<file path="src/rtl/mem_port_arbiter.sv">
// mem_port_arbiter: lets the fetch port (I) and the data port (D) share one
// single-ported memory. Accesses are serialized; D has fixed priority, but a
// run of D grants is limited so a waiting fetch cannot be starved.
module mem_port_arbiter #(
    parameter int AW           = 32,
    parameter int DW           = 32,
    parameter int MEM_LAT      = 1,
    parameter int MAX_D_STREAK = 4
) (
    input  logic          clk,
    input  logic          rst,
    input  logic          i_req,
    input  logic [AW-1:0] i_addr,
    output logic          i_ack,
    output logic [DW-1:0] i_rdata,
    input  logic          d_req,
    input  logic          d_we,
    input  logic [AW-1:0] d_addr,
    input  logic [DW-1:0] d_wdata,
    output logic          d_ack,
    output logic [DW-1:0] d_rdata,
    output logic          m_en,
    output logic          m_we,
    output logic [AW-1:0] m_addr,
    output logic [DW-1:0] m_wdata,
    input  logic [DW-1:0] m_rdata
);

    localparam int LCW = (MEM_LAT > 1) ? $clog2(MEM_LAT) : 1;
    localparam int SW  = $clog2(MAX_D_STREAK + 1);

    localparam logic [LCW-1:0] LAT_INIT   = LCW'(MEM_LAT - 1);
    localparam logic [LCW-1:0] LAT_ONE    = LCW'(1);
    localparam logic [SW-1:0]  STREAK_MAX = SW'(MAX_D_STREAK);
    localparam logic [SW-1:0]  STREAK_ONE = SW'(1);

    typedef enum logic [1:0] {
        S_IDLE  = 2'd0,
        S_ISSUE = 2'd1,
        S_WAIT  = 2'd2,
        S_DONE  = 2'd3
    } state_t;

    state_t          r_state;
    state_t          w_next;

    logic            r_owner_d;
    logic            r_we;
    logic [AW-1:0]   r_addr;
    logic [DW-1:0]   r_wdata;
    logic [LCW-1:0]  r_lat_cnt;
    logic [SW-1:0]   r_streak;

    logic            r_i_ack;
    logic            r_d_ack;
    logic [DW-1:0]   r_i_rdata;
    logic [DW-1:0]   r_d_rdata;
    logic            r_m_en;
    logic            r_m_we;

    logic            w_streak_full;
    logic            w_grant_d;
    logic            w_grant_i;
    logic            w_decide;
    logic            w_capture;

    logic            w_m_en_nxt;
    logic            w_m_we_nxt;
    logic            w_i_ack_nxt;
    logic            w_d_ack_nxt;

    // Grant selection: D wins unless it has used up its streak while I waits
    always_comb begin
        w_streak_full = (r_streak == STREAK_MAX);
        w_grant_d     = d_req && !(w_streak_full && i_req);
        w_grant_i     = i_req && !w_grant_d;
        w_decide      = (r_state == S_IDLE) && (w_grant_d || w_grant_i);
        w_capture     = (r_state == S_WAIT) && (r_lat_cnt == '0);
    end

    // State register
    always_ff @(posedge clk) begin
        if (rst) begin
            r_state <= S_IDLE;
        end else begin
            r_state <= w_next;
        end
    end

    // Next-state logic
    always_comb begin
        w_next = r_state;
        case (r_state)
            S_IDLE:  if (w_decide) w_next = S_ISSUE;
            S_ISSUE: w_next = S_WAIT;
            S_WAIT:  if (w_capture) w_next = S_DONE;
            S_DONE:  w_next = S_IDLE;
            default: w_next = S_IDLE;
        endcase
    end

    // Next values for the registered outputs
    always_comb begin
        w_m_en_nxt  = (w_next == S_ISSUE);
        w_m_we_nxt  = w_decide && w_grant_d && d_we;
        w_i_ack_nxt = w_capture && !r_owner_d;
        w_d_ack_nxt = w_capture && r_owner_d;
    end

    // Request latch, latency countdown and D streak tracking
    always_ff @(posedge clk) begin
        if (rst) begin
            r_owner_d <= 1'b0;
            r_we      <= 1'b0;
            r_addr    <= '0;
            r_wdata   <= '0;
            r_lat_cnt <= '0;
            r_streak  <= '0;
        end else begin
            if (r_state == S_IDLE) begin
                // A D grant with I waiting only happens below the limit,
                // so the increment never passes STREAK_MAX.
                if (!i_req || w_grant_i) begin
                    r_streak <= '0;
                end else if (w_grant_d) begin
                    r_streak <= r_streak + STREAK_ONE;
                end
                if (w_decide) begin
                    r_owner_d <= w_grant_d;
                    r_we      <= w_grant_d && d_we;
                    r_addr    <= w_grant_d ? d_addr : i_addr;
                    r_wdata   <= w_grant_d ? d_wdata : '0;
                end
            end
            if (r_state == S_ISSUE) begin
                r_lat_cnt <= LAT_INIT;
            end else if ((r_state == S_WAIT) && (r_lat_cnt != '0)) begin
                r_lat_cnt <= r_lat_cnt - LAT_ONE;
            end
        end
    end

    // Output registers: strobes, acks and per-port read data
    always_ff @(posedge clk) begin
        if (rst) begin
            r_m_en    <= 1'b0;
            r_m_we    <= 1'b0;
            r_i_ack   <= 1'b0;
            r_d_ack   <= 1'b0;
            r_i_rdata <= '0;
            r_d_rdata <= '0;
        end else begin
            r_m_en  <= w_m_en_nxt;
            r_m_we  <= w_m_we_nxt;
            r_i_ack <= w_i_ack_nxt;
            r_d_ack <= w_d_ack_nxt;
            if (w_capture && !r_owner_d) begin
                r_i_rdata <= m_rdata;
            end
            if (w_capture && r_owner_d && !r_we) begin
                r_d_rdata <= m_rdata;
            end
        end
    end

    assign i_ack   = r_i_ack;
    assign d_ack   = r_d_ack;
    assign i_rdata = r_i_rdata;
    assign d_rdata = r_d_rdata;
    assign m_en    = r_m_en;
    assign m_we    = r_m_we;
    assign m_addr  = r_addr;
    assign m_wdata = r_wdata;

endmodule

</file>
<file path="config.mk">
export PLATFORM = asap7
export DESIGN_NAME = mem_port_arbiter
export DESIGN_NICKNAME = d
export VERILOG_FILES = /design/src/rtl/mem_port_arbiter.sv
export SDC_FILE = /design/constraint.sdc
export NUM_CORES = 1
export LEC_CHECK = 0
export ABC_AREA = 1
export BUFFER_PORTS_ARGS = -buffer_cell BUFx2_ASAP7_75t_R
export CORE_ASPECT_RATIO = 0.5
export CORE_MARGIN = 0.5
export CORE_UTILIZATION = 51
export CORNER = TC
export CTS_BUF_LIST = BUFx4_ASAP7_75t_R BUFx8_ASAP7_75t_R
export DETAILED_ROUTE_END_ITERATION = 16
export GPL_ROUTABILITY_DRIVEN = 0
export PLACE_DENSITY = 0.92
export REMOVE_ABC_BUFFERS = 1
export SLEW_MARGIN = 20
export SYNTH_ARGS = -nofsm -noshare
export SYNTH_HDL_FRONTEND = slang
export SYNTH_SLANG_ARGS = --single-unit
</file>
<file path="constraint.sdc">
# times in ps, capacitances in fF
create_clock -name clk -period 330 [get_ports clk]
set_input_delay 49.5 -clock clk [delete_from_list [all_inputs] [get_ports clk]]
set_output_delay 49.5 -clock clk [all_outputs]
set_load 1 [all_outputs]
</file>
==> out/metrics.csv <==
metric,value,unit
DIE HEIGHT,10.4,um
std cell rows,34,
Final Core Density,72.1,%
Synth area leader,DFFHQNx1,
"Net count, final",1214,
vias in the first global route,7730,
most frequent cell after synthesis,INVx1,
Die X-Extent,19.8,um
worst vdd ir,6860,uV
DRC,0,
#FFs+latches synth,140,
max_cap viols,0,
Post-synth ARST share,0,%
area share of the largest cell type after synthesis,45.1,%
initial DRC count,145,
PortBufs,264,
YS warnings,1,
sequential power share,41.0,%
# setup viols final,0,
top post-synthesis cells by count,"INVx1, DFFHQNx1, AOI21x1, OAI21x1, NAND2x1",
endpoints failing hold,0,
Setup WS pre-CTS,64.0,ps
minimum clock period after layout,283,ps
via count,7517,
CTS-repair resized insts,0,
critical path endpoint category,register,
syn avg cell area,0.129,sq um
H-tree depth,4,
sequential share of the synthesized area,45.1,%
CTS sink count,140,
drt wl/cell,1.85,um
RSZ-0062 raised after global routing,no,
Hold Path Class,in2reg,
Int Pwr,1.27,mW
CP Cell Sequence,NAND2x2 > NOR2x2 > INVx2 > BUFx3 > AOI21x1 > AOI21x1 > BUFx2,
WL final,2.16,mm
number of buffers created by CTS,17,
CTS tree,built,
leak pwr,107,nW
crit-path max cell delay,70,ps
routed vias/inst,6.47,
Syn Inst Count,701,
"Clk pin slew, worst setup/hold paths",19,ps
mapped cell area,90.5,sq um
Slew @ Worst Pin,141,ps
ranking of synthesized cells by area,"DFFHQNx1, AOI21x1, OAI21x1",
ys flop type,DFFHQNx1,
clock share of power,21.6,%
max-slew violations,0,
status,finished clean,
"Arr. time, crit path",346,ps
slew margin rel.,55.9,%
R2R Path Start,r_state[0],
PD cells,16200,nW/um^2
area delta synth->final,37.5,%
Post-DP HPWL,1.39,mm
Netlist cell types,20,
Final Worst Setup Slack,46.7,ps
final std cells w/o fill,1162,
Comb pwr share,37.4,%
total track usage,12.8,%
Root Buffer Master,BUFx4,
slowest CP cell,DFFHQNx1,
Clock Path Buffers,2,
Ports,265,
Worst Path Required,393,ps
Achievable Freq,3530,MHz
critical path launch point,r_state[0],
Crit Path Category,reg2reg,
grt ovf,0,
Min Hold Slack,7.08,ps
Pre-antenna DRT Iters,4,
share of post-route cells with drive strength above 1,41.2,%
Clock Latency Late Sink,76,ps
first-pass GRT wire length,3.44,mm
source of the worst hold timing path,d_wdata[25],
core area,173,sq um
final critical-path share of the clock period,85.9,%
CP max FO,31,
DIE AREA,207,sq um
switching share of power,37.1,%
post-route ant nets,0,
post-placement cell count,1003,
starting density of the core,52.5,%
net load switching power,0.745,mW
largest net degree at the start of global routing,65,
Startpoint Class,register,
"most used cell, CP",AOI21x1,
Inserted Diodes,0,
Clock Skews,4.43,ps
worst max-delay path: cells and delay by family, from the launching register on:
family	cells	cell delay, ps
AOI/OAI and AO/OA	2	43
and+or+nand+nor	2	60
buffers and inverters	3	91
DFF	1	70
metal layers:
layer / routed length, um / track usage, % / part of all wire [%]
M2: 685 / 24.8 / 32
M3: 1160 / 29.1 / 54
M4: 165 / 3.17 / 7.7
M5: 142 / 4.96 / 6.6
M6: 0 / 0 / 0
M7: 0 / 0 / 0
through the flow:
stage	power, mW	TNS, ps	area (sq um)
after detailed placement	1.52	0	110
after global placement	1.51	0	110
final	2.01	0	124
after floorplan	1.36	-28306	87.0
after CTS	2.00	0	124
after global routing	2.07	0	124
power groups by stage:
| stage | registers [mW] | logic, mW | clock network [mW] |
|---|---|---|---|
| after global placement | 0.839 | 0.667 | 0 |
| after floorplan | 0.830 | 0.526 | 0 |
| after global routing | 0.830 | 0.785 | 0.453 |
| after CTS | 0.822 | 0.742 | 0.435 |
| after detailed placement | 0.841 | 0.679 | 0 |
| final | 0.824 | 0.752 | 0.435 |
path summary, 6_finish.rpt:
kind                  to  slack (ps)  depth (start not counted)
max reg2reg    m_addr[9]          47                          7
max            m_addr[9]          47                          7
min reg2reg  i_rdata[23]          53                          1
min          m_wdata[25]           7                          4
state kept, by name, indices dropped and copies added (netlist names):
name       cells
d_rdata       32
i_rdata       32
m_addr        32
m_wdata       32
r_streak       3
r_state        2
d_ack          1
i_ack          1
m_en           1
m_we           1
r_lat_cnt      1
r_owner_d      1
r_we           1
kinds of logic (layout without fill, tap and decap cells):
family / Yosys count / count (layout) / synth area share, %
AO/OA/AOI/OAI: 260 / 260 / 33.1
buffers and inverters: 202 / 595 / 11.6
flip-flops: 140 / 140 / 45.1
AND/OR/NAND/NOR: 95 / 95 / 9.51
XOR/XNOR: 4 / 4 / 0.709
cells in the final DEF, fill, tap and decap left out, types with 2 or more instances in the layout:
cell | netlist | routed
BUFx2 | 28 | 391
CKINVDCx6p67 | 0 | 3
BUFx8 | 0 | 16
INVx1 | 158 | 156
OAI22x1 | 19 | 19
NAND2x2 | 4 | 4
AO21x1 | 32 | 32
AND2x2 | 3 | 3
XNOR2x2 | 2 | 2
INVx3 | 1 | 4
BUFx3 | 11 | 8
AND3x1 | 2 | 2
INVx5 | 0 | 2
AOI21x1 | 127 | 127
DFFHQNx1 | 140 | 140
NOR2x1 | 14 | 14
XOR2x2 | 2 | 2
INVx4 | 0 | 2
INVx6 | 0 | 5
NAND2x1 | 71 | 71
OAI21x1 | 82 | 82
BUFx6f | 1 | 4
what timing repair did:
item                      in CTS  in global routing
setup buffers                  0                  0
hold endpoints to repair     129                  1
hold buffers                 126                  1
layout make-up:
cell class / count / area (sq um)
multi-input combinational: 359 / 39.2
clock buffer: 17 / 2.90
timing repair buffer: 404 / 30.0
clock inverter: 15 / 2.48
sequential: 140 / 40.8
tap: 68 / 1.98
inverter: 159 / 7.03
fill: 678 / 48.1
Note: power is estimated with default switching activity, not from simulation.
